**config.mk**
```make
export PLATFORM = ihp-sg13g2
export DESIGN_NAME = sgdmac_read
export DESIGN_NICKNAME = d
export VERILOG_FILES = /design/src/rtl/sgdmac_read.sv
export SDC_FILE = /design/constraint.sdc
export NUM_CORES = 1
export LEC_CHECK = 0
export BUFFER_PORTS_ARGS = -buffer_cell sg13g2_buf_2
export CELL_PAD_IN_SITES_DETAIL_PLACEMENT = 1
export CELL_PAD_IN_SITES_GLOBAL_PLACEMENT = 1
export CORE_MARGIN = 17
export CORE_UTILIZATION = 38
export CTS_BUF_LIST = sg13g2_buf_4
export DETAILED_ROUTE_END_ITERATION = 10
export PLACE_DENSITY = 0.88
export SLEW_MARGIN = 20
export SYNTH_ARGS = -nofsm -noshare
export SYNTH_HDL_FRONTEND = slang
export SYNTH_SLANG_ARGS = --single-unit
```
**constraint.sdc**
```tcl
create_clock -name clk -period 3.31 [get_ports clk]
set_clock_uncertainty 0.1 [all_clocks]
set_input_delay 0.993 -clock clk [delete_from_list [all_inputs] [get_ports clk]]
set_output_delay 0.993 -clock clk [all_outputs]
set_load 0.02 [all_outputs]
```
**src/rtl/sgdmac_read.sv**
```systemverilog
// Scatter-gather DMA read engine: splits {src_addr, byte_count} into AXI3 INCR bursts of up to 16 words and streams R data into the data FIFO.
// Latency: AR one cycle after accept; one beat per cycle; backpressure via fifo_full_i drops rready_o combinationally. Optional SGDMAC_READ_ERR_EN adds sticky err_o.
module sgdmac_read #(
    parameter logic [3:0] ID = 4'd0
) (
    input  logic        clk,
    input  logic        rst_n,
    output logic [3:0]  arid_o,
    output logic [31:0] araddr_o,
    output logic [3:0]  arlen_o,
    output logic [2:0]  arsize_o,
    output logic [1:0]  arburst_o,
    output logic        arvalid_o,
    input  logic        arready_i,
    input  logic [3:0]  rid_i,
    input  logic [31:0] rdata_i,
    input  logic [1:0]  rresp_i,
    input  logic        rlast_i,
    input  logic        rvalid_i,
    output logic        rready_o,
    input  logic        start_i,
    input  logic [47:0] cmd_i,
    output logic        done_o,
    input  logic        fifo_full_i,
    output logic        fifo_wren_o,
    output logic [31:0] fifo_wdata_o
`ifdef SGDMAC_READ_ERR_EN
    ,
    output logic        err_o
`endif
);

    typedef enum logic [1:0] {IDLE, ADDR_REQ, DATA_RX} state_t;

    state_t      state_q;
    logic [15:0] remain_q;
    logic [3:0]  beat_cnt_q;
    logic [31:0] araddr_q;
    logic [3:0]  arlen_q;

    logic [15:0] cmd_remain_d;
    logic [15:0] remain_d;
    logic        accept;
    logic        ar_hs;
    logic        r_hs;

    // Full 64-byte bursts while possible, otherwise exactly the words left.
    function automatic logic [3:0] burst_len(input logic [15:0] r);
        return (r >= 16'd64) ? 4'hF : (r[5:2] - 4'd1);
    endfunction

    assign cmd_remain_d = {cmd_i[15:2], 2'b00};
    assign remain_d     = remain_q - {9'd0, ({1'b0, arlen_q} + 5'd1), 2'b00};
    assign accept       = (state_q == IDLE) && start_i && (cmd_i[15:2] != 14'd0);
    assign ar_hs        = (state_q == ADDR_REQ) && arready_i;
    assign r_hs         = (state_q == DATA_RX) && rvalid_i && !fifo_full_i;

    assign arid_o       = ID;
    assign araddr_o     = araddr_q;
    assign arlen_o      = arlen_q;
    assign arsize_o     = 3'b010;
    assign arburst_o    = 2'b01;
    assign arvalid_o    = (state_q == ADDR_REQ);
    assign done_o       = (state_q == IDLE);
    assign rready_o     = (state_q == DATA_RX) && !fifo_full_i;
    assign fifo_wren_o  = r_hs;
    assign fifo_wdata_o = rdata_i;

    always_ff @(posedge clk) begin
        if (!rst_n) begin
            state_q    <= IDLE;
            remain_q   <= 16'd0;
            beat_cnt_q <= 4'd0;
            araddr_q   <= 32'd0;
            arlen_q    <= 4'd0;
        end else begin
            case (state_q)
                IDLE: begin
                    if (accept) begin
                        remain_q <= cmd_remain_d;
                        araddr_q <= cmd_i[47:16];
                        arlen_q  <= burst_len(cmd_remain_d);
                        state_q  <= ADDR_REQ;
                    end
                end
                ADDR_REQ: begin
                    if (ar_hs) begin
                        beat_cnt_q <= arlen_q;
                        remain_q   <= remain_d;
                        araddr_q   <= araddr_q + 32'd64;
                        state_q    <= DATA_RX;
                    end
                end
                DATA_RX: begin
                    if (r_hs) begin
                        beat_cnt_q <= beat_cnt_q - 4'd1;
                        if (beat_cnt_q == 4'd0) begin
                            if (remain_q == 16'd0) begin
                                state_q <= IDLE;
                            end else begin
                                arlen_q <= burst_len(remain_q);
                                state_q <= ADDR_REQ;
                            end
                        end
                    end
                end
                default: state_q <= IDLE;
            endcase
        end
    end

`ifdef SGDMAC_READ_ERR_EN
    logic err_q;
    logic err_hit;

    assign err_hit = r_hs && (rresp_i[1] || (rid_i != ID) || (rlast_i != (beat_cnt_q == 4'd0)));
    assign err_o   = err_q;

    always_ff @(posedge clk) begin
        if (!rst_n) begin
            err_q <= 1'b0;
        end else if (err_hit) begin
            err_q <= 1'b1;
        end else if (accept) begin
            err_q <= 1'b0;
        end
    end

    logic unused_in;
    assign unused_in = ^{cmd_i[1:0], rresp_i[0]};
`else
    // The data path trusts its own beat count; R sideband is not inspected.
    logic unused_in;
    assign unused_in = ^{cmd_i[1:0], rid_i, rresp_i, rlast_i};
`endif

endmodule
```
* Word level (Yosys, flattened, before mapping) *
Index checks and enable logic that the tools add are counted.

word-level totals
  flip-flop bits (word level) = 58
  bits of input ports = 93
  output and inout port bits = 81
  logic and storage cells = 60

cells by class
  add/sub/neg operators = 6
  magnitude comparators = 2
  eq/ne operators = 7
  muxes and demuxes = 22
  reductions and logical operators = 18

operator list
  operator                 number
  $mux W32                 2
  $pmux W32 S2             1
  $add A32 B7 Y32 const B  1
  $ge A16 B7 Y1 const B    2
  $mux W16                 2
  $mux W4                  8
  $pmux W16 S2             1
  $logic_not A16 Y1        1
  $pmux W4 S2              2
  $sub A16 B7 Y16          1
  $reduce_bool A14 Y1      1
  $sub A4 B1 Y4 const B    3
  $mux W2                  4
  $logic_and A1 B1 Y1      6
  $ne A2 B1 Y1 const B     3
  $pmux W2 S3              1
  $reduce_and A3 Y1        2
  $reduce_bool A2 Y1       3
  $add A4 B1 Y5 const B    1
  $reduce_and A5 Y1        1
  $logic_not A4 Y1         1
  $ne A2 B2 Y1 const B     2
  $reduce_and A4 Y1        1
  $eq A2 B1 Y1 const B     1
  4 further kinds          4

* Logic depth before layout (Yosys ltp) *
Gate-level depths: netlist (run 1).

  word-level depth = 6
  mapped depth = 9
  gate-level depth less buffers = 8

* Least setup slack after synthesis (run 1) *
OpenSTA, ideal clock, no wires.

  path kind = in2out
  from = in fifo_full_i
  to = out fifo_wren_o
  data arrival time = 1298 ps
  data required time = 2217 ps
  slack = 919 ps
  stages on the path = 3
  buffers on the path = 0
  cells stage by stage = nand2b_1 -> or2_1 -> inv_1

between the ends
  cells in the longest elaborated chain, start to end = 2

ends and longest elaborated chain
  element              line  RTL
  from (decl)          24    input logic fifo_full_i,
  $logic_not A1 Y1     56    assign r_hs = (state_q == DATA_RX) && rvalid_i && !fifo_full_i;
  $logic_and A1 B1 Y1  56
  to (decl)            25    output logic fifo_wren_o,

No other way between the ends.

* Worst setup path after layout (run 1) *
  from = in cmd_i[9]
  to = reg araddr_q[10] (netlist: araddr_o[10])

between the ends
  cells in the longest elaborated chain, start to end = 4

ends and longest elaborated chain
  element                             line  RTL
  from (decl)                         22    input logic [47:0] cmd_i,
  $reduce_bool A14 Y1                 54    assign accept = (state_q == IDLE) && start_i && (cmd_i[15:2] != 14'd0);
  $logic_and A1 B1 Y1                 54
  $ne A2 B1 Y1 (no source line)       n/a
  $reduce_and A3 Y1 (no source line)  n/a
  to (signal assigned)                81    araddr_q <= cmd_i[47:16];
  to (signal assigned)                90    araddr_q <= araddr_q + 32'd64;
  to (decl)                           38    logic [31:0] araddr_q;

No other way between the ends.
A chain may end at the register's enable or synchronous reset.

==> results of run 1 <==
-- synth_stat cells --
master,instances
nor2b_2,1
nand2b_1,11
xnor2_1,5
and2_1,18
mux2_1,2
nor3_1,21
o21ai_1,54
tiehi,1
nor2_1,47
a21oi_1,62
xor2_1,4
or4_1,2
a22oi_1,19
dfrbpq_1,56
buf_4,1
nor4_2,1
buf_2,10
nand4_1,9
nand3b_1,3
nor3_2,1
nor4_1,4
or3_1,4
inv_1,17
a221oi_1,12
nor2_2,2
buf_8,6
nand2_1,40
nand2_2,1
and4_1,3
and3_1,6
or2_1,15
nand3_1,16
tielo,1
a21oi_2,1
nor2b_1,9
buf_1,62
a21o_1,9
-- area by class of cell --
type	instances	share of cell area
clock buffer	9	0.0159
inverter	17	0.0113
multi-input combinational	382	0.443
sequential	56	0.334
tie	65	0.0575
timing repair buffer	133	0.138
-- state kept, by name, summed over array words and instances, names as in the netlist --
name,cells
state_q,2
beat_cnt_q,4
araddr_o,32
arlen_o,4
remain_q,14
-- per-stage QoR --
stage	setup slack (ns)	std cells	hold slack, ns
after floorplan	0.919	599	0.185
after global placement	0.595	653	0.186
after detailed placement	0.502	653	0.193
after CTS	0.722	662	0.208
after global routing	0.585	662	0.223
final	0.729	662	0.207
-- worst paths after layout --
check / startpoint / to / slack, ns
worst max-delay path: cmd_i[9] / araddr_o[10]$_SDFFE_PN0P_ / 0.73
worst min-delay path: araddr_o[1]$_SDFFE_PN0P_ / araddr_o[1]$_SDFFE_PN0P_ / 0.21
worst max register to register: state_q[1]$_SDFFE_PN0P_ / araddr_o[10]$_SDFFE_PN0P_ / 1.22
worst min register to register: araddr_o[1]$_SDFFE_PN0P_ / araddr_o[1]$_SDFFE_PN0P_ / 0.21
-- worst min-delay path, stage by stage, from the launching register on --
cell and delay, ns:
dfrbpq_1 0.18, nand2_1 0.04, a21oi_1 0.05
-- power by group through the flow --
stage	clock network, mW	logic (mW)	registers [mW]
after floorplan	0	0.247	1.05
after global routing	0.288	0.387	1.04
after CTS	0.267	0.346	1.03
final	0.253	0.348	1.03
after detailed placement	0	0.343	1.05
after global placement	0	0.330	1.04
-- layer usage --
| layer | vias up | part of all wire | wire length [um] | GRT usage |
|---|---|---|---|---|
| Metal5 | - | 0 | 0 | 0 |
| Metal4 | 0 | 0.013 | 240 | 0.000923 |
| Metal3 | 78 | 0.43 | 7670 | 0.124 |
| Metal2 | 1882 | 0.56 | 10100 | 0.213 |
| Metal1 | 2056 | - | - | - |
-- cells by family (layout without fill, tap and decap cells) --
| logic type | count (synthesis) | in the layout |
|---|---|---|
| AND/OR/NAND/NOR | 214 | 214 |
| other | 2 | 65 |
| multiplexers | 2 | 2 |
| XOR/XNOR | 9 | 9 |
| flip-flops | 56 | 56 |
| AO/OA/AOI/OAI | 157 | 157 |
| buffers and inverters | 96 | 159 |
-- cell usage in the layout (no fill, tap or decap), types with 2 or more instances in the layout --
cell       n
buf_2     91
a21oi_1   62
tiehi     58
dfrbpq_1  56
o21ai_1   54
nor2_1    47
buf_1     42
nand2_1   40
nor3_1    21
a22oi_1   19
and2_1    18
inv_1     17
nand3_1   16
or2_1     15
a221oi_1  12
nand2b_1  11
a21o_1     9
nand4_1    9
nor2b_1    9
buf_4      9
tielo      7
and3_1     6
xnor2_1    5
nor4_1     4
or3_1      4
xor2_1     4
and4_1     3
nand3b_1   3
or4_1      2
nor2_2     2
mux2_1     2
==> results.ini, run 1 <==
[power_and_ir_drop]
power.internal_mw = 1.22
powerDensity_mw_per_mm2 = 199
p_sw_mw = 0.412
ir_drop_uv = 1840
finalPower_mw = 1.63
p_comb_frac = 0.213
clkPwrFrac = 0.155
power_frac_seq = 0.632
p_leak_nw = 578
switching_share = 0.252

[clock_tree]
numCtsBuffers = 9
htreeDepth = 3
clock_latency_ns = 0.24
tritoncts = done
cts_setup_buffers = 0
cts_root_buffer = buf_4
cts.reportedPaths.clkPinSlew_ns = 0.05
cts_sinks = 56
postCtsHoldBufs = 0
cts-resized-gates = 0
cts_buffer_depth = 2

[setup_path]
startpoint_type = input port
reg2reg_depth = 11
required_ns = 3.32
crit_type = input port to flip-flop
critPathArrivalTime_ns = 2.59
path_cells = buf_2 -> or4_1 -> nor3_1 -> a21oi_1 -> nor2_2 -> buf_1 -> buf_1 -> o21ai_1 -> a21oi_1
max_stage_delay_ns = 0.30
path_max_fanout = 8
critPathTopFamily = simple AND/OR/NAND/NOR gates
cp_num_buf_inv = 3
crit_cells = 9
slowest_stage = a21oi_1
crit_path_end_kind = flip-flop

[die]
initial_core_util = 0.397
rows = 35
die_y_um = 172
design.core.area_mm2 = 0.0181
die-area_mm2 = 0.0294
dieWidth_um = 172
num_tap_cells = 0
pin_count = 174

[global_routing]
grt_pass1_wl_mm = 28.0
antenna_found_initial = 0
grt_max_degree = 9
grt_pass1_vias = 4176
grt_usage = 0.0821
gr-total-overflow = 0

[synth]
yosys_warnings = 1
synth-xor-area-share = 0.0182
syn-mean-instance-area_um2 = 13.4
synth_comb_area_leader = simple AND/OR/NAND/NOR gates
synthSimpleGateAreaFrac = 0.266
yosysSeqAreaShare = 0.382
synth-compound-area-share = 0.217
synth_cell_types = 37
synth_top_cell_by_area = dfrbpq_1
synthCells = 536
ys_ff_latch = 56
synthMuxAreaShare = 0.00505
synth_area_mm2 = 0.00719
synth_top_area_frac = 0.382
yosys-top-cells-area = dfrbpq_1 (38%), a21oi_1 (7.8%), o21ai_1 (6.8%)

[sta]
fin_crit_ns = 2.58
drv_fanout = 0
max_freq_ghz = 0.388
rsz0062_at_grt = no
hold_violations = 0
fin_crit_sh = 0.780
setup_violations = 0
slew_headroom = 0.822
worst_pin_slew_ns = 0.446
drv_slew = 0
setup_tns_ns = 0

[cells_and_area]
seq_area_mm2 = 0.00274
multi_input_area_mm2 = 0.00364
drive_above_1_share = 0.162
synthToLayoutAreaGrowth_pct = 14.2
stdcell_area_mm2 = 0.00821
fin_util = 0.454
nNetsFinal = 757
diodes = 0
fillers = 1378

[drt]
drt_first_pass_iters = 4
final_antenna_net_count = 0
drc_errors = 0
avgRoutedWirePerCell_um = 27.2
drt_wl_total_mm = 18.0
vias = 4016
via_per_inst = 6.07
drt_iter0_markers = 290

[worst_hold_path]
min_path_type = flip-flop to flip-flop
hold_path_depth = 2

[job]
drv_cap = 0

[place]
routabilityCongestion = 0.538
postPlaceCellArea_mm2 = 0.00808
port_buffers = 91
dp_hpwl_mm = 14.5

[status]
status = complete, no violations

Power figures use the tool's default switching activity.
==> inputs of run 2 (changes only) <==
Clock period 3.31 ns to 2.4 ns, I/O delays scaled along.
==> results.ini, run 2 (synthesis gave the netlist of run 1 again) <==
[global_routing]
grt_usage = 0.0855  ; +0.00342
grt_pass1_wl_mm = 29.0  ; +3.5%
grt_pass1_vias = 4225  ; +1.2%
grt_max_degree = 9  ; unchanged
antenna_found_initial = 0  ; unchanged
gr-total-overflow = 0  ; unchanged

[sta]
fin_crit_sh = 0.890
worst_pin_slew_ns = 0.337  ; -0.110 ns
max_freq_ghz = 0.468
setup_tns_ns = 0  ; unchanged
hold_violations = 0  ; unchanged
drv_fanout = 0  ; unchanged
slew_headroom = 0.866  ; +0.0438
fin_crit_ns = 2.14
setup_violations = 0  ; unchanged
drv_slew = 0  ; unchanged
rsz0062_at_grt = no
hold_slack_ns = 0.211  ; +0.00410 ns

[clock_tree]
htreeDepth = 3  ; unchanged
cts.reportedPaths.clkPinSlew_ns = 0.06  ; about the same
numCtsBuffers = 9  ; unchanged
cts_sinks = 56  ; unchanged
tritoncts = done
cts_root_buffer = buf_4
postCtsHoldBufs = 0  ; unchanged
clock_latency_ns = 0.24  ; about the same
cts-resized-gates = 0  ; unchanged
cts_setup_buffers = 0  ; unchanged
cts_buffer_depth = 2  ; unchanged

[setup_path]
slowest_stage = nor4_1
rrSetupSlack_ns = 0.59  ; -0.63 ns
critPathTopFamily = simple AND/OR/NAND/NOR gates
crit_path_end_kind = flip-flop
cp_num_buf_inv = 3  ; unchanged
crit_type = input port to flip-flop
reg2reg_depth = 7  ; -4
path_cells = buf_2 -> nor4_1 -> and3_1 -> a21oi_1 -> nor2_2 -> buf_1 -> buf_1 -> o21ai_1 -> a21oi_1
worst_r2r_endpoint = araddr_o[29]$_SDFFE_PN0P_
critPathArrivalTime_ns = 2.14  ; -0.45 ns
required_ns = 2.40  ; -0.92 ns
crit_cells = 9  ; unchanged
r2r_start = araddr_o[7]$_SDFFE_PN0P_
max_stage_delay_ns = 0.31  ; about the same
startpoint_type = input port
path_max_fanout = 8  ; unchanged

[power_and_ir_drop]
switching_share = 0.251  ; -0.000616
p_comb_frac = 0.215  ; +0.002
powerDensity_mw_per_mm2 = 273  ; +37%
p_leak_nw = 577  ; -0.14%
power_frac_seq = 0.632  ; about the same
ir_drop_uv = 1760  ; -4.2%
clkPwrFrac = 0.153  ; -0.002
p_sw_mw = 0.567  ; +38%
power.internal_mw = 1.69  ; +38%

[cells_and_area]
final_common_cell = buf_2
multi_input_area_mm2 = 0.00364  ; unchanged
largest_register_ffs = 32  ; unchanged
fillers = 1373  ; -0.36%
nNetsFinal = 762  ; +0.66%
drive_above_1_share = 0.165  ; +0.00329
diodes = 0  ; unchanged
synthToLayoutAreaGrowth_pct = 14.8
seq_area_mm2 = 0.00274  ; unchanged
mostFrequentLayoutCells = buf_2 (94), a21oi_1 (62), tiehi (58)

[die]
dieWidth_um = 172  ; unchanged
num_tap_cells = 0  ; unchanged
pin_count = 174  ; unchanged
rows = 35  ; unchanged
die_y_um = 172  ; unchanged
design.core.area_mm2 = 0.0181  ; unchanged
die-area_mm2 = 0.0294  ; unchanged
initial_core_util = 0.397  ; unchanged

[worst_hold_path]
holdCritStartpoint = araddr_o[4]$_SDFFE_PN0P_
hold_path_depth = 2  ; unchanged
min_path_type = flip-flop to flip-flop
holdPathEnd = araddr_o[4]$_SDFFE_PN0P_

[job]
drv_cap = 0  ; unchanged

[drt]
drc_errors = 0  ; unchanged
drt_iter0_markers = 225  ; -22%
avgRoutedWirePerCell_um = 27.7  ; +2.1%
final_antenna_net_count = 0  ; unchanged
via_per_inst = 6.10  ; +0.51%
drt_wl_total_mm = 18.5  ; +2.8%
drt_first_pass_iters = 4  ; unchanged
vias = 4067  ; +1.3%

[place]
port_buffers = 91  ; unchanged
routabilityCongestion = 0.537  ; about the same
dp_hpwl_mm = 14.9  ; +2.8%

[status]
status = complete, no violations

[run 2: layout make-up]
| class | instances | share of cell area |
|---|---|---|
| Inverter | 17 | 0.0112 |
| Sequential cell | 56 | 0.333 |
| Timing Repair Buffer | 138 | 0.142 |
| Clock buffer | 9 | 0.0158 |
| Multi-Input combinational cell | 382 | 0.441 |
| Tie cell | 65 | 0.0572 |
[run 2: worst max path at each step]
stage | from | end
6_report | cmd_i[14] | araddr_o[13]$_SDFFE_PN0P_
5_1_grt | cmd_i[9] | araddr_o[17]$_SDFFE_PN0P_
4_1_cts | cmd_i[14] | araddr_o[13]$_SDFFE_PN0P_
3_5_place_dp | cmd_i[14] | araddr_o[13]$_SDFFE_PN0P_
3_3_place_gp | cmd_i[9] | araddr_o[15]$_SDFFE_PN0P_
2_1_floorplan | cmd_i[7] | remain_q[15]$_SDFFE_PN0P_
[run 2: worst register-to-register path: stages (launching register included)]
cell and delay [ns]:
dfrbpq_1 0.28, nand4_1 0.24, nor4_2 0.36, buf_1 0.21, nand3_1 0.20, o21ai_1 0.16, a21oi_1 0.09, nor2_1 0.06
[run 2: power groups by stage]
| stage | Combinational, mW | Clock [mW] | Sequential [mW] |
|---|---|---|---|
| CTS | 0.484 | 0.356 | 1.43 |
| finish | 0.485 | 0.344 | 1.43 |
| floorplan | 0.340 | 0 | 1.45 |
| detailed placement | 0.480 | 0 | 1.44 |
| global placement | 0.460 | 0 | 1.44 |
| global route | 0.540 | 0.391 | 1.43 |
[run 2: metal layers]
metal	wire (um)	track usage	share of wire
Metal2	9910	0.223	0.54
Metal3	7890	0.128	0.43
Metal4	625	0.00123	0.034
Metal5	53	0	0.0029
[run 2: metrics by stage]
stage	utilization	total power, mW	cell area [um2]	setup slack, ns	cells
final	0.456	2.25	8250	0.265	667
after global routing	0.456	2.37	8250	0.167	667
after CTS	0.456	2.27	8250	0.269	667
after detailed placement	0.449	1.92	8120	0.0149	658
after global placement	0.449	1.90	8120	0.0821	658
after floorplan	-	1.79	7640	0.546	599
